--- src/rtl/mem_arb_pkg.sv ---
// Shared types for the two-port memory arbiter: FSM state encoding and port indices.
package mem_arb_pkg;

  typedef enum logic [1:0] {
    IDLE  = 2'd0,
    ISSUE = 2'd1,
    WAIT  = 2'd2,
    RESP  = 2'd3
  } state_e;

  localparam logic PORT_CPU = 1'b0;
  localparam logic PORT_DMA = 1'b1;

endpackage

--- src/rtl/arb_rr2.sv ---
// Two-way round-robin pick between CPU and DMA, with a bounded DMA burst-lock override.
module arb_rr2
  import mem_arb_pkg::*;
#(
  parameter int unsigned LOCK_MAX = 32'd4
) (
  input  logic clk,
  input  logic rst,
  input  logic cpu_req,
  input  logic dma_req,
  input  logic dma_lock,
  input  logic accept,
  output logic winner
);

  localparam int unsigned CW = $clog2(LOCK_MAX + 32'd1);
  localparam logic [CW-1:0] CNT_MAX = CW'(LOCK_MAX);

  logic          last_q, last_d;
  logic          lock_q, lock_d;
  logic [CW-1:0] cnt_q, cnt_d;
  logic          locked_s;

  // Winner selection; once the lock budget is spent, round-robin hands the turn to the CPU.
  always_comb begin
    locked_s = (last_q == PORT_DMA) && lock_q && (cnt_q != CNT_MAX);
    if (cpu_req && dma_req) begin
      if (locked_s) begin
        winner = PORT_DMA;
      end else begin
        winner = ~last_q;
      end
    end else if (dma_req) begin
      winner = PORT_DMA;
    end else begin
      winner = PORT_CPU;
    end
  end

  // Pointer, lock flag and lock counter update on each accepted grant.
  always_comb begin
    last_d = last_q;
    lock_d = lock_q;
    cnt_d  = cnt_q;
    if (accept) begin
      last_d = winner;
      lock_d = (winner == PORT_DMA) && dma_lock;
      if ((winner == PORT_CPU) || !dma_lock) begin
        cnt_d = '0;
      end else if (cpu_req && (cnt_q != CNT_MAX)) begin
        cnt_d = cnt_q + CW'(1);
      end else begin
        cnt_d = cnt_q;
      end
    end else begin
      last_d = last_q;
    end
  end

  // State registers; the pointer starts at DMA so the CPU wins the first contest.
  always_ff @(posedge clk or negedge rst) begin
    if (!rst) begin
      last_q <= PORT_DMA;
      lock_q <= 1'b0;
      cnt_q  <= '0;
    end else begin
      last_q <= last_d;
      lock_q <= lock_d;
      cnt_q  <= cnt_d;
    end
  end

endmodule

--- src/rtl/mem_arb.sv ---
// Two-port memory arbiter: CPU and DMA share one memory through a req/ack handshake.
// Grant choice comes from arb_rr2; latency counting and data capture live here.
module mem_arb
  import mem_arb_pkg::*;
#(
  parameter int unsigned AW       = 32'd32,
  parameter int unsigned DW       = 32'd32,
  parameter int unsigned MEM_LAT  = 32'd1,
  parameter int unsigned LOCK_MAX = 32'd4
) (
  input  logic          clk,
  input  logic          rst,
  input  logic          cpu_req,
  input  logic          cpu_we,
  input  logic [AW-1:0] cpu_addr,
  input  logic [DW-1:0] cpu_wdata,
  output logic [DW-1:0] cpu_rdata,
  output logic          cpu_ack,
  input  logic          dma_req,
  input  logic          dma_we,
  input  logic [AW-1:0] dma_addr,
  input  logic [DW-1:0] dma_wdata,
  output logic [DW-1:0] dma_rdata,
  output logic          dma_ack,
  input  logic          dma_lock,
  output logic          mem_en,
  output logic          mem_we,
  output logic [AW-1:0] mem_addr,
  output logic [DW-1:0] mem_wdata,
  input  logic [DW-1:0] mem_rdata,
  output logic          owner
);

  localparam int unsigned CW = (MEM_LAT > 32'd2) ? $clog2(MEM_LAT) : 32'd1;
  localparam logic [CW-1:0] WAIT_LAST = CW'((MEM_LAT >= 32'd2) ? (MEM_LAT - 32'd2) : 32'd0);

  state_e        state_q, state_d;
  logic [CW-1:0] wcnt_q, wcnt_d;
  logic          mem_en_q, mem_en_d, mem_we_q, mem_we_d;
  logic [AW-1:0] mem_addr_q, mem_addr_d;
  logic [DW-1:0] mem_wdata_q, mem_wdata_d;
  logic          owner_q, owner_d;
  logic          cpu_ack_q, cpu_ack_d, dma_ack_q, dma_ack_d;
  logic [DW-1:0] cpu_rdata_q, cpu_rdata_d, dma_rdata_q, dma_rdata_d;
  logic          grant_s, winner_s, resp_s;

  arb_rr2 #(.LOCK_MAX(LOCK_MAX)) u_arb (
    .clk      (clk),
    .rst      (rst),
    .cpu_req  (cpu_req),
    .dma_req  (dma_req),
    .dma_lock (dma_lock),
    .accept   (grant_s),
    .winner   (winner_s)
  );

  // Next-state and output computation for the IDLE/ISSUE/WAIT/RESP sequence.
  always_comb begin
    state_d     = state_q;
    wcnt_d      = wcnt_q;
    mem_en_d    = 1'b0;
    mem_we_d    = mem_we_q;
    mem_addr_d  = mem_addr_q;
    mem_wdata_d = mem_wdata_q;
    owner_d     = owner_q;
    grant_s     = 1'b0;
    resp_s      = 1'b0;
    case (state_q)
      IDLE: begin
        if (cpu_req || dma_req) begin
          grant_s  = 1'b1;
          state_d  = ISSUE;
          mem_en_d = 1'b1;
          owner_d  = winner_s;
          if (winner_s == PORT_DMA) begin
            mem_we_d    = dma_we;
            mem_addr_d  = dma_addr;
            mem_wdata_d = dma_wdata;
          end else begin
            mem_we_d    = cpu_we;
            mem_addr_d  = cpu_addr;
            mem_wdata_d = cpu_wdata;
          end
        end else begin
          state_d = IDLE;
        end
      end
      ISSUE: begin
        if (MEM_LAT == 32'd1) begin
          state_d = RESP;
          resp_s  = 1'b1;
        end else begin
          state_d = WAIT;
          wcnt_d  = '0;
        end
      end
      WAIT: begin
        if (wcnt_q == WAIT_LAST) begin
          state_d = RESP;
          resp_s  = 1'b1;
        end else begin
          wcnt_d = wcnt_q + CW'(1);
        end
      end
      RESP:    state_d = IDLE;
      default: state_d = IDLE;
    endcase
    cpu_ack_d   = resp_s && (owner_q == PORT_CPU);
    dma_ack_d   = resp_s && (owner_q == PORT_DMA);
    cpu_rdata_d = cpu_ack_d ? mem_rdata : cpu_rdata_q;
    dma_rdata_d = dma_ack_d ? mem_rdata : dma_rdata_q;
  end

  // Registers; reset drops any in-flight transaction without an ack.
  always_ff @(posedge clk or negedge rst) begin
    if (!rst) begin
      state_q     <= IDLE;
      wcnt_q      <= '0;
      mem_en_q    <= 1'b0;
      mem_we_q    <= 1'b0;
      mem_addr_q  <= '0;
      mem_wdata_q <= '0;
      owner_q     <= PORT_CPU;
      cpu_ack_q   <= 1'b0;
      dma_ack_q   <= 1'b0;
      cpu_rdata_q <= '0;
      dma_rdata_q <= '0;
    end else begin
      state_q     <= state_d;
      wcnt_q      <= wcnt_d;
      mem_en_q    <= mem_en_d;
      mem_we_q    <= mem_we_d;
      mem_addr_q  <= mem_addr_d;
      mem_wdata_q <= mem_wdata_d;
      owner_q     <= owner_d;
      cpu_ack_q   <= cpu_ack_d;
      dma_ack_q   <= dma_ack_d;
      cpu_rdata_q <= cpu_rdata_d;
      dma_rdata_q <= dma_rdata_d;
    end
  end

  assign mem_en    = mem_en_q;
  assign mem_we    = mem_we_q;
  assign mem_addr  = mem_addr_q;
  assign mem_wdata = mem_wdata_q;
  assign owner     = owner_q;
  assign cpu_ack   = cpu_ack_q;
  assign dma_ack   = dma_ack_q;
  assign cpu_rdata = cpu_rdata_q;
  assign dma_rdata = dma_rdata_q;

endmodule

--- config.mk ---
export PLATFORM = ihp-sg13g2
export DESIGN_NAME = mem_arb
export DESIGN_NICKNAME = d
export VERILOG_FILES = /design/src/rtl/mem_arb_pkg.sv /design/src/rtl/arb_rr2.sv /design/src/rtl/mem_arb.sv
export SDC_FILE = /design/constraint.sdc
export NUM_CORES = 1
export LEC_CHECK = 0
export ABC_AREA = 1
export BUFFER_PORTS_ARGS = -buffer_cell sg13g2_buf_2
export CORE_MARGIN = 22
export CORE_UTILIZATION = 40
export CTS_BUF_LIST = sg13g2_buf_8
export CTS_CLUSTER_DIAMETER = 80
export DETAILED_ROUTE_END_ITERATION = 16
export PLACE_DENSITY = 0.72
export SYNTH_ARGS = -nofsm -noshare
export SYNTH_HDL_FRONTEND = slang
export SYNTH_SLANG_ARGS = --single-unit
--- constraint.sdc ---
create_clock -name clk -period 1 [get_ports clk]
set_clock_uncertainty 0.15 [all_clocks]
set_input_delay 0.05 -clock clk [delete_from_list [all_inputs] [get_ports clk]]
set_output_delay 0.05 -clock clk [all_outputs]
set_load 0.005 [all_outputs]
--- ihp-sg13g2_excerpts/config.mk ---
# Some lines of ihp-sg13g2/config.mk
# A value set with ?= is a default, which the design's own settings replace.
export DONT_USE_CELLS += \
sg13g2_lgcp_1 \
sg13g2_sighold \
sg13g2_slgcp_1 \
sg13g2_dfrbp_2
export MIN_ROUTING_LAYER    ?= Metal2
export MAX_ROUTING_LAYER    ?= Metal5
--- ihp-sg13g2_excerpts/tech.lef ---
# Some lines of ihp-sg13g2/lef/sg13g2_tech.lef
LAYER Metal2
  TYPE ROUTING ;
  DIRECTION VERTICAL ;
  PITCH 0.48 ;
  WIDTH 0.20 ;
END Metal2
LAYER Metal3
  TYPE ROUTING ;
  DIRECTION HORIZONTAL ;
  PITCH 0.42 ;
  WIDTH 0.20 ;
END Metal3
LAYER Metal4
  TYPE ROUTING ;
  DIRECTION VERTICAL ;
  PITCH 0.48 ;
  WIDTH 0.20 ;
END Metal4
LAYER Metal5
  TYPE ROUTING ;
  DIRECTION HORIZONTAL ;
  PITCH 0.42 ;
  WIDTH 0.20 ;
END Metal5
# Some lines of ihp-sg13g2/lef/sg13g2_stdcell.lef
SITE CoreSite
  CLASS CORE ;
  SIZE 0.48 BY 3.78 ;
END CoreSite
--- ihp-sg13g2_excerpts/setRC.tcl ---
# Some lines of ihp-sg13g2/setRC.tcl
# kohm/um and pF/um, for estimates until the routed wires are extracted.
set_layer_rc -layer Metal2 -resistance 2.53519E-03 -capacitance 1.69121E-04
set_layer_rc -layer Metal3 -resistance 1.54329E-03 -capacitance 1.82832E-04
set_layer_rc -layer Metal4 -resistance 6.31424E-04 -capacitance 1.66454E-04
set_layer_rc -layer Metal5 -resistance 6.84051E-04 -capacitance 8.57431E-05
set_wire_rc -signal -resistance 2.07259E-03 -capacitance 1.73072E-04
set_wire_rc -clock -resistance 2.48603E-03 -capacitance 1.44812E-04
--- ihp-sg13g2_excerpts/cells.lib ---
/* Parts of the Liberty data used for synthesis and timing (excerpt, values as in the source).
   Cells: for some kinds of gate, the type with the most instances after synthesis (run 1). Some
   cells of the worst setup path after synthesis (run 1) are included. Delay tables are given for
   some arcs of that path, cut to the rows and columns near its slews and loads. Everything else is
   left out. */
/* ihp-sg13g2/lib/sg13g2_stdcell_typ_1p20V_25C.lib */
library (sg13g2_stdcell_typ_1p20V_25C) {
  delay_model : table_lookup;
  capacitive_load_unit (1,pf);
  leakage_power_unit : "1pW";
  time_unit : "1ns";
  voltage_unit : "1V";
  input_threshold_pct_fall : 50;
  input_threshold_pct_rise : 50;
  nom_temperature : 25;
  nom_voltage : 1.2;
  output_threshold_pct_fall : 50;
  output_threshold_pct_rise : 50;
  slew_lower_threshold_pct_fall : 20;
  slew_lower_threshold_pct_rise : 20;
  slew_upper_threshold_pct_fall : 80;
  slew_upper_threshold_pct_rise : 80;
  operating_conditions (sg13g2_stdcell_typ_1p20V_25C) {
    process : 1;
    temperature : 25;
    voltage : 1.2;
  }
  lu_table_template (TIMING_DELAY_7x7ds1) {
    variable_1 : input_net_transition;
    variable_2 : total_output_net_capacitance;
  }
  cell (sg13g2_buf_8) {
    area : 23.5872;
    pin (X) {
      direction : "output";
      function : "A";
      timing () {
        related_pin : "A";
        timing_sense : positive_unate;
        timing_type : combinational;
        cell_rise (TIMING_DELAY_7x7ds1) {
          index_1 ("0.0186, 0.0966");
          index_2 ("0.001, 0.1872");
          values ( \
            "0.0558704, 0.128711", \
            "0.0936785, 0.167695" \
          );
        }
      }
    }
    pin (A) {
      direction : "input";
      capacitance : 0.00856578;
    }
  }
  cell (sg13g2_dfrbpq_1) {
    area : 48.9888;
    cell_leakage_power : 510.516;
    pin (Q) {
      direction : "output";
      function : "IQ";
      timing () {
        related_pin : "CLK";
        timing_sense : non_unate;
        timing_type : rising_edge;
        cell_rise (TIMING_DELAY_7x7ds1) {
          index_1 ("0.0186, 0.0966, 0.174");
          index_2 ("0.001, 0.0234");
          values ( \
            "0.156312, 0.221556", \
            "0.193883, 0.259702", \
            "0.219552, 0.28525" \
          );
        }
      }
    }
    pin (CLK) {
      direction : "input";
      capacitance : 0.00276968;
    }
    pin (D) {
      direction : "input";
      capacitance : 0.00141962;
    }
    pin (RESET_B) {
      direction : "input";
      capacitance : 0.00508666;
    }
    ff (IQ,IQN) {
      clear : "RESET_B'";
      clocked_on : "CLK";
      next_state : "D";
    }
  }
  cell (sg13g2_nand2_1) {
    area : 7.2576;
    cell_leakage_power : 81.2456;
    pin (Y) {
      direction : "output";
      function : "!(A*B)";
      timing () {
        related_pin : "A";
        timing_sense : negative_unate;
        timing_type : combinational;
        cell_fall (TIMING_DELAY_7x7ds1) {
          index_1 ("0.0186, 0.0966");
          index_2 ("0.001, 0.0234");
          values ( \
            "0.0301493, 0.124142", \
            "0.0529312, 0.165599" \
          );
        }
      }
    }
    pin (A) {
      direction : "input";
      capacitance : 0.00288593;
    }
    pin (B) {
      direction : "input";
      capacitance : 0.00297812;
    }
  }
  cell (sg13g2_nand2_2) {
    area : 10.8864;
    pin (Y) {
      direction : "output";
      function : "!(A*B)";
      timing () {
        related_pin : "A";
        timing_sense : negative_unate;
        timing_type : combinational;
        cell_rise (TIMING_DELAY_7x7ds1) {
          index_1 ("0.0186, 0.0966");
          index_2 ("0.001, 0.0468, 0.078");
          values ( \
            "0.0204448, 0.0866931, 0.130066", \
            "0.0389719, 0.129352, 0.17423" \
          );
        }
      }
    }
    pin (A) {
      direction : "input";
      capacitance : 0.00559162;
    }
    pin (B) {
      direction : "input";
      capacitance : 0.00571313;
    }
  }
  cell (sg13g2_nor2_1) {
    area : 7.2576;
    cell_leakage_power : 82.9235;
    pin (Y) {
      direction : "output";
      function : "!(A+B)";
    }
    pin (A) {
      direction : "input";
      capacitance : 0.00304068;
    }
    pin (B) {
      direction : "input";
      capacitance : 0.00291906;
    }
  }
  cell (sg13g2_nor2_2) {
    area : 10.8864;
    pin (Y) {
      direction : "output";
      function : "!(A+B)";
      timing () {
        related_pin : "A";
        timing_sense : negative_unate;
        timing_type : combinational;
        cell_fall (TIMING_DELAY_7x7ds1) {
          index_1 ("0.0186, 0.0966");
          index_2 ("0.001, 0.0234, 0.039");
          values ( \
            "0.0236448, 0.0508169, 0.0683908", \
            "0.0488899, 0.091966, 0.11369" \
          );
        }
      }
      timing () {
        related_pin : "B";
        timing_sense : negative_unate;
        timing_type : combinational;
        cell_rise (TIMING_DELAY_7x7ds1) {
          index_1 ("0.0186, 0.0966");
          index_2 ("0.001, 0.0234");
          values ( \
            "0.0310609, 0.0993172", \
            "0.0515849, 0.133242" \
          );
        }
      }
    }
    pin (A) {
      direction : "input";
      capacitance : 0.00580332;
    }
    pin (B) {
      direction : "input";
      capacitance : 0.00560432;
    }
  }
}
=== Yosys cells after proc, flatten, opt, wreduce, memory -nomap -nowiden ===
Index checks and enable logic that the tools add are counted.

* Equality and inequality tests: 5
* $add $sub $neg: 2
* Bitwise logic cells: 3
* Reductions and logical operators: 14
* Mux-type cells: 16

{| class="wikitable"
|+ Operators by type and width
! cell !! count
|-
| 2-to-1 mux 32 bit || 2
|-
| 2-to-1 mux 1 bit || 9
|-
| case mux 2 bit (4 select lines) || 1
|-
| logical AND 1 bit || 7
|-
| 2-to-1 mux 3 bit || 2
|-
| == test 2 bit (second input constant) || 2
|-
| AND reduction 2 bit || 2
|-
| adder 3 x 1 -> 3 bit (second input constant) || 1
|-
| != test 3 bit (second input constant) || 1
|-
| inverter 1 bit || 3
|-
| == test 2 x 1 -> 1 bit (second input constant) || 1
|-
| zero test 2 bit || 1
|-
| logical OR 1 bit || 2
|-
| 2-to-1 mux 2 bit || 1
|-
| != test 2 bit (second input constant) || 1
|-
| case mux 1 bit (2 select lines) || 1
|-
| nonzero test 2 bit || 1
|-
| adder 1 bit (second input constant) || 1
|-
| zero test 1 bit || 1
|}

* Logic and storage cells: 54
* Output and inout port bits: 133
* Register bits: 141
* Input bits: 167

=== Depth between registers and ports, before layout ===
Gate-level depths: netlist (run 1).

* Depth in word-level cells: 8
* Mapped depth: 10
* Mapped depth without buffers: 8

=== Cells and area by module ===
A second synthesis (run 1) with hierarchy kept.

* Cells, all modules: 828
* Area, all modules: 12388.7 µm²

{| class="wikitable"
|+ Modules (own cells, without submodules)
! module !! instances !! cells an instance !! sequential area each (µm²) !! area each (µm²)
|-
| mem_arb || 1 || 792 || 6613.5 || 11871.6
|-
| arb_rr2 || 1 || 36 || 244.9 || 517.1
|}

=== Worst setup path after synthesis (run 1) ===
OpenSTA, ideal clock, no wires.

* Kind: reg2reg
* Start: register u_arb.cnt_q[0]
* End: register mem_addr_q[11] (netlist: mem_addr[11])
* Buffers on the path: 2
* Library setup time: 119 ps
* Arrival time: 773 ps
* Setup slack: -42 ps
* Required time: 731 ps
* Period minus slack after synthesis: 1042 ps
* Cell stages (with the launch flop): 11
* Cell sequence: dfrbpq_1 nor2_2 nand2_2 nand2_1 nand2_2 nand2_1 nor2_2 buf_8 buf_8 nand2_1 nand3_1

* Cells in the longest elaborated chain, start to end: 5

{| class="wikitable"
|+ Ends and longest elaborated chain
! element !! line !! text
|-
| start, declared || arb_rr2.sv:21 || <nowiki>logic [CW-1:0] cnt_q, cnt_d;</nowiki>
|-
| start signal, assigned || arb_rr2.sv:69 || <nowiki>cnt_q <= cnt_d;</nowiki>
|-
| != test 3 bit || arb_rr2.sv:26 || <nowiki>locked_s = (last_q == PORT_DMA) && lock_q && (cnt_q != CNT_MAX);</nowiki>
|-
| logical AND 1 bit || arb_rr2.sv:26 ||
|-
| 2-to-1 mux 1 bit || arb_rr2.sv:28 || <nowiki>if (locked_s) begin</nowiki>
|-
| 2-to-1 mux 1 bit || arb_rr2.sv:27 || <nowiki>if (cpu_req && dma_req) begin</nowiki>
|-
| 2-to-1 mux 32 bit || mem_arb.sv:75 || <nowiki>if (winner_s == PORT_DMA) begin</nowiki>
|-
| end signal, assigned || mem_arb.sv:133 || <nowiki>mem_addr_q <= mem_addr_d;</nowiki>
|-
| end, declared || mem_arb.sv:40 || <nowiki>logic [AW-1:0] mem_addr_q, mem_addr_d;</nowiki>
|}

Every way passes these cells.
A chain may end at the register's enable or synchronous reset.

=== Worst setup path after layout (run 1) ===
* Start: register u_arb.cnt_q[1]
* End: register mem_addr_q[12] (netlist: mem_addr[12])

Same word-level chain as after synthesis.

=== Use of the excerpt's cells after synthesis (run 1) ===
{| class="wikitable"
|+ Instances and area
! cell !! count !! area (µm²)
|-
| nand2_1 || 208 || 1509.6
|-
| dfrbpq_1 || 140 || 6858.4
|-
| nor2_1 || 67 || 486.3
|-
| buf_8 || 10 || 235.9
|-
| nand2_2 || 3 || 32.7
|-
| nor2_2 || 2 || 21.8
|-
| types not in the excerpt (13) || 207 || 1785.4
|-
| total || 637 || 10929.9
|}

=== Cell delays on the worst setup path before layout (run 1) ===
OpenSTA, ideal clock, no wires.

* Kind: reg2reg
* Launch clock arrival: 0.0000 ns

{| class="wikitable"
|+ Arc by arc
! cell !! timing arc !! edges !! slew at the input (ns) !! load capacitance (pF) !! arc delay (ns)
|-
| dfrbpq_1 || CLK to Q || rise to rise || 0.0000 || 0.0147 || 0.1872
|-
| nor2_2 || A to Y || rise to fall || 0.0697 || 0.0084 || 0.0525
|-
| nand2_2 || A to Y || fall to rise || 0.0339 || 0.0059 || 0.0316
|-
| nand2_1 || A to Y || rise to fall || 0.0316 || 0.0055 || 0.0534
|-
| nand2_2 || A to Y || fall to rise || 0.0455 || 0.0145 || 0.0488
|-
| nand2_1 || A to Y || rise to fall || 0.0446 || 0.0055 || 0.0577
|-
| nor2_2 || B to Y || fall to rise || 0.0476 || 0.0140 || 0.0813
|-
| buf_8 || A to X || rise to rise || 0.0791 || 0.0524 || 0.1056
|-
| buf_8 || A to X || rise to rise || 0.0415 || 0.0293 || 0.0781
|-
| nand2_1 || A to Y || rise to fall || 0.0290 || 0.0029 || 0.0414
|-
| nand3_1 || B to Y || fall to rise || 0.0312 || 0.0014 || 0.0352
|}

* Arrival time: 0.7728 ns
* Required time: 0.7305 ns
* Setup slack: -0.0423 ns

==> flow_metrics.tcl, run 1 <==
set metrics [dict create \
    drt-initial-drc-count 632 \
    grtUsagemetal4_pct 2.11 \
    worstMarginPinSlew_ps 247 \
    drv_cap 0 \
    synth.distinct_cells 19 \
    clockBufferDepth 3 \
    io_buffers 299 \
    powerDensity_nw_per_um2 1380 \
    finish.instance_area_um2 21100 \
    drive_gt1_share_pct 53.1 \
    dpl-instance-area_um2 14600 \
    nets 1425 \
    required_ps 1000 \
    yosys-top-cells-count "nand2_1 (208), dfrbpq_1 (140), nand3_1 (69)" \
    post-route-period-util_pct 122 \
    hold_viol 0 \
    tns_ps -15470 \
    synthCells 637 \
    cts-root-buf "buf_8" \
    synthesis.nets 804 \
    power_leakage_uw 0.652 \
    grt_usage_pct 12.3 \
    ys_ff_latch 140 \
    drv_slew 0 \
    cp_max_fo 7 \
    die_area_um2 43800 \
    setup_violations 134 \
    n_tap_cell 0 \
    fin_crit_ps 1220 \
    whs_ps 59.9 \
    power_frac_comb_pct 38.5 \
    synth.area.top_cells "dfrbpq_1 (63%), nand2_1 (14%), nand3_1 (5.7%), a21oi_1 (5.3%), nor2_1 (4.4%)" \
    ys.flop_type "dfrbpq_1" \
    yosysMostFrequentCell "nand2_1" \
    syn_area_um2 10900 \
    clkLatencyLatePin_ps 300 \
    syn2layout_area_growth_pct 92.7 \
    routedWlPerCell_um 35.3 \
    max_slew_margin_pct 90.2 \
    hpwl_mm 24.7 \
    pwr-share-seq_pct 42.4 \
    crit_arrival_ps 1220 \
    drc 0 \
    cts_buffers 49 \
    grt-busiest-layer "Metal2" \
    ys_seq_area_share_pct 62.7 \
    syn_area_per_cell_um2 17.2 \
    fp.coreArea_um2 26800 \
    ant_nets 0 \
    cts_tree "done" \
    grt_max_degree 17 \
    clk_pin_slew_ps 30 \
    fp.dieW_um 209 \
    rsz0062_at_grt "true" \
    synth_top_area_share_pct 62.7 \
    antenna_cells 0 \
    fin_ws_ps -218 \
    avgViaCountPerCell 5.93 \
    cts.sinks 140 \
    use_metal3_pct 15.2 \
    p_clk_share_pct 19.1 \
    power_uw 29000 \
    ctsHtreeMaxLevel 5 \
    gr-usage-metal2_pct 34.5 \
    switching_power_uw 7810 \
    num_rows 43 \
    ios 300 \
    endpoint_kind "flop" \
    synth_warnings 1 \
    hold_class "primary input to flop" \
    intPower_uw 21200 \
    netSwitchingFraction_pct 27.0 \
    fmax_ghz 0.821 \
    irDropWorstVdd_mv 15.1 \
    grt_pass1_wl_mm 59.3 \
    cp-start-kind "flop" \
    antenna_found_initial 0 \
    globalplace.congestion 0.584 \
    yosysTopAreaCell "dfrbpq_1" \
    drv_fanout 1 \
    totalWireLength_mm 44.8 \
    critical_path_class "flop to flop" \
    violations "fanout limit, setup timing" \
    grt_pass1_vias 7189 \
    drtPass1Iterations 5 \
    initial_core_util_pct 40.7 \
    gr-total-overflow 0 \
    routed-via-count 7522 \
    status "finished, violations left" \
    die-height_um 209 \
]
final timing paths:
kind,cells past startpoint,slack [ps],start,to
max in group asynchronous,4,30,rst,mem_addr[25]
min,6,60,dma_req,mem_wdata[27]
min reg2reg,2,150,dma_rdata[5],dma_rdata[5]
max reg2reg,11,-220,u_arb.cnt_q[1],mem_addr[12]
min in group asynchronous,3,390,rst,dma_rdata[1]
max,11,-220,u_arb.cnt_q[1],mem_addr[12]
routing by layer:
metal   up-vias  wire, µm
Metal1     3415         -
Metal2     3622     24700
Metal3      485     15100
Metal4        0      4970
Metal5        -         0
power groups by stage:
stage	Sequential (µW)	Combinational [µW]	Clock, µW
6_report	12300	11200	5520
5_1_grt	12400	11800	5800
4_1_cts	12100	9290	5470
3_5_place_dp	12000	6720	0
3_3_place_gp	12000	6560	0
2_1_floorplan	12000	2690	0
cell usage in the layout (no fill, tap or decap), types with 3 or more instances in the layout:
master,Yosys,final
inv_1,37,49
nand2_1,208,106
buf_4,5,4
nand2_2,3,105
buf_16,0,37
dfrbpq_2,0,3
nor2b_1,3,3
dlygate4sd3_1,0,166
buf_1,7,43
buf_2,14,320
dfrbpq_1,140,137
buf_8,10,85
nor2_2,2,68
nand3_1,69,69
a21o_1,3,3
a21oi_2,1,50
a21oi_1,64,15
kinds of logic after synthesis:
logic type,count (synthesis),share of synthesized area [%]
simple gates,354,25.0
flops,140,62.7
buf+inv,73,6.29
compound gates,69,5.88
xor+xnor,1,0.133
layout make-up:
class / count / area (µm²)
repair buffers: 606 / 8510
flip-flops and latches: 140 / 6860
fillers: 896 / 5780
multi-input cells: 424 / 4260
clock buffers: 49 / 1160
inverters: 37 / 201
clock inverters: 12 / 65.3
flip-flops by register name, indices dropped and copies added, names as in the netlist:
name          cells
mem_we            1
dma_rdata        32
u_arb.last_q      1
mem_addr         32
cpu_rdata        32
owner             1
state_q           2
cpu_ack           1
u_arb.lock_q      1
mem_wdata        32
mem_en            1
dma_ack           1
u_arb.cnt_q       3
worst max-delay path: stages (launching register included):
cell and delay [ps]:
dfrbpq_1 180, nor2_2 70, nand2_2 60, nand2_2 40
nand2_2 70, nand2_2 40, nor2_2 60, buf_8 90
buf_16 80, buf_16 70, nand2_2 30, nand3_1 130
through the flow:
stage	utilization (%)	cells	setup WS [ps]
6_report	78.5	1268	-218
5_1_grt	78.5	1268	-279
4_1_cts	74.9	1259	-185
3_5_place_dp	54.2	1019	-370
3_3_place_gp	54.2	1017	-189
2_1_floorplan	-	637	-26.7
what timing repair did:
| action | 4_1_cts | 5_1_grt |
|---|---|---|
| setup buffers | 18 | 17 |
| gates cloned | 0 | 0 |
| hold buffers | 166 | 0 |
| endpoints found under the setup margin | 137 | 146 |
| resized for setup | 215 | 127 |
| endpoints found under the hold margin | 134 | 0 |
| pin swaps | 36 | 14 |
Power figures use the tool's default switching activity.
==> run 2, diff against run 1 <==
--- a/config.mk
+++ b/config.mk
@@ -5,7 +5,6 @@
 export SDC_FILE = /design/constraint.sdc
 export NUM_CORES = 1
 export LEC_CHECK = 0
-export ABC_AREA = 1
 export BUFFER_PORTS_ARGS = -buffer_cell sg13g2_buf_2
 export CORE_MARGIN = 22
 export CORE_UTILIZATION = 40
@@ -16,3 +15,4 @@
 export SYNTH_ARGS = -nofsm -noshare
 export SYNTH_HDL_FRONTEND = slang
 export SYNTH_SLANG_ARGS = --single-unit
+export TNS_END_PERCENT = 5
==> flow_metrics.tcl, run 2 <==
set metrics [dict create \
    drv_fanout 1 \
    status "finished, violations left" \
    ys.flop_type "dfrbpq_1" \
    drtPass1Iterations 4 \
    synth.area.top_cells "dfrbpq_1 (66%), mux2_1 (11%), a22oi_1 (7.0%), o21ai_1 (6.4%), inv_1 (3.8%)" \
    dpl-instance-area_um2 13900 \
    rsz0062_at_grt "true" \
    grt_pass1_vias 6150 \
    min_path_cells 6 \
    irDropWorstVdd_mv 26.2 \
    syn2layout_area_growth_pct 75.6 \
    ys_ff_latch 140 \
    clockBufferDepth 3 \
    totalWireLength_mm 36.3 \
    cp_max_fo 8 \
    multiInputGateArea_um2 2770 \
    dp_cells 828 \
    endpoint "mem_addr[18]" \
    ios 300 \
    cts_tree "done" \
    routedWlPerCell_um 33.9 \
    critical_path_class "flop to flop" \
    clkLatencyLatePin_ps 300 \
    yosysTopAreaCell "dfrbpq_1" \
    synth.distinct_cells 24 \
    synth_warnings 1 \
    tns_ps -24130 \
    crit_arrival_ps 1350 \
    final_cell_mix "buf_2 (322), dlygate4sd3_1 (166), dfrbpq_1 (138), inv_1 (84), buf_8 (83)" \
    clk_pin_slew_ps 20 \
    worstMarginPinSlew_ps 167 \
    grt_usage_pct 11.1 \
    regArea_um2 6860 \
    violations "fanout limit, setup timing" \
    endpoint_kind "flop" \
    max_slew_margin_pct 93.3 \
    ant_nets 0 \
    hpwl_mm 22.2 \
    synthesis.nets 636 \
    cts.sinks 140 \
    yosysMostFrequentCell "dfrbpq_1" \
    finish.instance_area_um2 18300 \
    n_tap_cell 0 \
    cts-root-buf "buf_8" \
    fin_ws_ps -354 \
    fin_cells 1071 \
    drv_slew 0 \
    hold_class "primary input to flop" \
    grt_max_degree 17 \
    synthCells 469 \
    crit_path_start "u_arb.cnt_q[1]" \
    hold_viol 0 \
    r2r-start "u_arb.cnt_q[1]" \
    nFillCells 984 \
    fp.dieW_um 206 \
    yosys-top-cells-count "dfrbpq_1 (140), o21ai_1 (74), inv_1 (72)" \
    powerDensity_nw_per_um2 1470 \
    ctsHtreeMaxLevel 5 \
    grt_pass1_wl_mm 51.0 \
    reg2reg_depth 8 \
    die-height_um 206 \
    power_uw 26900 \
    drive_gt1_share_pct 40.5 \
    initial_core_util_pct 40.8 \
    required_ps 990 \
    gr-total-overflow 0 \
    synth_top_area_share_pct 65.7 \
    fmax_ghz 0.739 \
    final_common_cell "buf_2" \
    drc 0 \
    drt-initial-drc-count 459 \
    antenna_found_initial 0 \
    die_area_um2 42200 \
    fp.coreArea_um2 25600 \
    setup_violations 134 \
    antenna_cells 0 \
    globalplace.congestion 0.604 \
    r2r_slack_ps -350 \
    drv_cap 0 \
    nets 1228 \
    r2r-end "mem_addr[18]" \
    post-route-period-util_pct 135 \
    routed-via-count 6253 \
    power_leakage_uw 0.682 \
    avgViaCountPerCell 5.84 \
    num_rows 42 \
    syn_area_per_cell_um2 22.3 \
    cts_buffers 49 \
    syn_area_um2 10400 \
    io_buffers 299 \
    cp-start-kind "flop" \
    ys_seq_area_share_pct 65.7 \
    fin_crit_ps 1350 \
]
==> run 2: how the worst min path moves through the flow <==
stage                           to    startpoint
floorplan                  cpu_ack           rst
global placement      mem_addr[21]  cpu_addr[21]
detailed placement    mem_wdata[6]  cpu_wdata[6]
CTS                         mem_en       cpu_req
global route                mem_en       cpu_req
finish              u_arb.cnt_q[1]       dma_req
==> run 2: worst max-delay path: stages, from the launching register on <==
cell and delay, ps:
dfrbpq_1 170, nand2b_1 100, o21ai_1 170, buf_1 120, nand3_1 80, buf_4 110, buf_8 90, buf_16 80
o21ai_1 130
==> run 2: kinds of logic (layout without fill, tap and decap cells) <==
logic type,after synthesis,after routing,share of synthesized area [%]
AND/OR/NAND/NOR,16,16,1.43
multiplexers,64,64,11.1
flip-flops,140,140,65.7
buffers and inverters,104,706,7.88
XOR/XNOR,1,1,0.139
AO/OA/AOI/OAI,144,144,13.7
==> run 2: layout make-up <==
cell class | count | area share [%]
Sequential cell | 140 | 37.4
Inverter | 73 | 2.20
Timing Repair Buffer | 572 | 38.6
Clock buffer | 49 | 6.31
Multi-Input combinational cell | 225 | 15.1
Clock inverter | 12 | 0.356
==> run 2: layer usage <==
metal	wire length, µm	vias up	part of all wire, %	track usage (%)
Metal3	13300	302	37	14.4
Metal2	20300	3007	56	30.9
Metal5	0	-	0	0
Metal1	-	2944	-	-
Metal4	2640	0	7.3	1.20
==> run 2: stage by stage <==
stage | util (%) | hold slack, ps | setup slack [ps]
finish | 71.6 | 67.6 | -354
global route | 71.6 | 84.4 | -405
CTS | 70.9 | 24.1 | -213
detailed placement | 54.2 | 75.1 | -307
global placement | 54.2 | 74.5 | -279
floorplan | - | -2.99 | -116
==> run 2: power by group <==
part / total, µW / switching [µW] / internal, µW
registers: 12600 / 1020 / 11600
clock network: 5460 / 1850 / 3620
logic: 8860 / 3550 / 5310
total: 26900 / 6410 / 20500
==> run 2: repair_timing <==
item / 4_1_cts / 5_1_grt
hold buffers: 166 / 0
endpoints found under the setup margin: 137 / 137
resized for setup: 33 / 19
pin swaps: 7 / 20
setup buffers: 11 / 5
endpoints found under the hold margin: 139 / 0
==> run 3, diff against run 2 <==
--- a/config.mk
+++ b/config.mk
@@ -6,12 +6,12 @@
 export NUM_CORES = 1
 export LEC_CHECK = 0
 export BUFFER_PORTS_ARGS = -buffer_cell sg13g2_buf_2
-export CORE_MARGIN = 22
-export CORE_UTILIZATION = 40
+export CORE_UTILIZATION = 44
 export CTS_BUF_LIST = sg13g2_buf_8
 export CTS_CLUSTER_DIAMETER = 80
 export DETAILED_ROUTE_END_ITERATION = 16
-export PLACE_DENSITY = 0.72
+export PLACE_DENSITY = 0.79
+export SKIP_LAST_GASP = 1
 export SYNTH_ARGS = -nofsm -noshare
 export SYNTH_HDL_FRONTEND = slang
 export SYNTH_SLANG_ARGS = --single-unit
==> flow_metrics.tcl, run 3 (synthesis results as in run 2) <==
set metrics [dict create \
    status "finished, violations left" \
    violations "fanout limit, setup timing" \
    drv_slew 0 \
    cts_tree "done" \
    finalCoreUtilization_pct 78.3 \
    setup_violations 144 \
    clkLatencyLatePin_ps 310 \
    cts-root-buf "buf_8" \
    r2r_slack_ps -350 \
    initial_core_util_pct 44.9 \
    die-height_um 189 \
    cts.sinks 140 \
    ctsHtreeMaxLevel 5 \
    r2r-end "mem_addr[11]" \
    fmax_ghz 0.741 \
    num_rows 40 \
    hold_class "primary input to flop" \
    min_to "mem_en" \
    nFillCells 771 \
    die_area_um2 35700 \
    max_slew_margin_pct 90.3 \
    r2r-start "u_arb.cnt_q[1]" \
    power_leakage_uw 0.544 \
    use_metal3_pct 16.7 \
    irDropWorstVdd_mv 17.1 \
    final_common_cell "buf_2" \
    totalWireLength_mm 38.1 \
    cts_buffers 49 \
    grtUsagemetal4_pct 2.57 \
    cp-start-kind "flop" \
    avgViaCountPerCell 6.15 \
    grt_max_degree 17 \
    grt_pass1_wl_mm 53.9 \
    io_buffers 299 \
    critical_path_class "flop to flop" \
    drive_gt1_share_pct 39.6 \
    grt_pass1_vias 6481 \
    hpwl_mm 21.5 \
    fp.dieW_um 189 \
    drv_fanout 1 \
    endpoint_kind "flop" \
    min_from "cpu_req" \
    post-route-period-util_pct 135 \
    fp.coreArea_um2 23200 \
    hold_viol 0 \
    clockBufferDepth 3 \
    powerDensity_nw_per_um2 1490 \
    n_tap_cell 0 \
    min_path_cells 4 \
    drc 0 \
    fin_crit_ps 1350 \
    antenna_cells 0 \
    crit_arrival_ps 1360 \
    routed-via-count 6590 \
    drt-initial-drc-count 517 \
    final_cell_mix "buf_2 (324), dlygate4sd3_1 (167), dfrbpq_1 (138), inv_1 (84), buf_8 (78)" \
    ios 300 \
    rsz0062_at_grt "true" \
    clk_pin_slew_ps 30 \
    ant_nets 0 \
    antenna_found_initial 0 \
    grt_usage_pct 13.8 \
    cp_max_fo 8 \
    routedWlPerCell_um 35.5 \
    required_ps 1010 \
    drtPass1Iterations 4 \
    gr-total-overflow 0 \
    gr-usage-metal2_pct 39.0 \
    place_ws_ps -271 \
    grt-busiest-layer "Metal2" \
    syn2layout_area_growth_pct 74.3 \
    fin_ws_ps -350 \
    reg2reg_depth 7 \
    drv_cap 0 \
    globalplace.congestion 0.571 \
    nets 1229 \
    worstMarginPinSlew_ps 244 \
]
-- run 3: what timing repair did --
| action | CTS | global route |
|---|---|---|
| hold buffers | 167 | 0 |
| endpoints found under the hold margin | 141 | 0 |
| pin swaps | 5 | 8 |
| endpoints found under the setup margin | 137 | 148 |
| gates resized for setup | 13 | 19 |
| setup buffers | 4 | 8 |
-- run 3: critical path: stages, from the launching register on --
cell and delay [ps]:
dfrbpq_1 170, nand2b_1 120, o21ai_1 190, nand3_1 140
buf_2 120, buf_8 90, buf_8 90, o21ai_1 130
-- run 3: worst max-delay path by stage --
stage                   start             end  cells after the start
2_1_floorplan  u_arb.cnt_q[1]  u_arb.cnt_q[2]                      8
3_3_place_gp       state_q[1]    mem_addr[23]                      8
3_5_place_dp   u_arb.cnt_q[1]    mem_addr[27]                      6
4_1_cts        u_arb.cnt_q[1]    mem_addr[23]                      7
5_1_grt        u_arb.cnt_q[1]    mem_addr[11]                      7
6_report       u_arb.cnt_q[1]    mem_addr[11]                      7
-- run 3: stage by stage --
step	TNS [ps]	hold WS [ps]	total power, µW	area (µm²)	std cells
finish	-27560	36.5	27100	18200	1072
floorplan	-10020	-2.99	16400	10500	469
detailed placement	-23650	77.2	20300	13900	832
global placement	-19400	73.9	20000	13900	831
global route	-35770	51.9	28100	18200	1072
CTS	-24100	1.92	26300	18000	1064
-- run 3: final cells by class --
cell class / count / area (µm²) / share of cell area, %
clock buffer: 49 / 1160 / 6.35
timing repair buffer: 573 / 6940 / 38.1
clock inverter: 12 / 65.3 / 0.359
multi-input combinational: 225 / 2770 / 15.2
inverter: 73 / 403 / 2.21
sequential: 140 / 6860 / 37.7
-- run 3: report_power, final --
part / internal [µW] / switching [µW]
logic: 5220 / 3680
registers: 11600 / 1100
clock network: 3620 / 1920
total: 20400 / 6700
-- run 3: per-layer routing --
layer   up-vias  routed length, µm
Metal1     2941                  -
Metal2     3205              20700
Metal3      442              13500
Metal4        2               3910
Metal5        -                  7
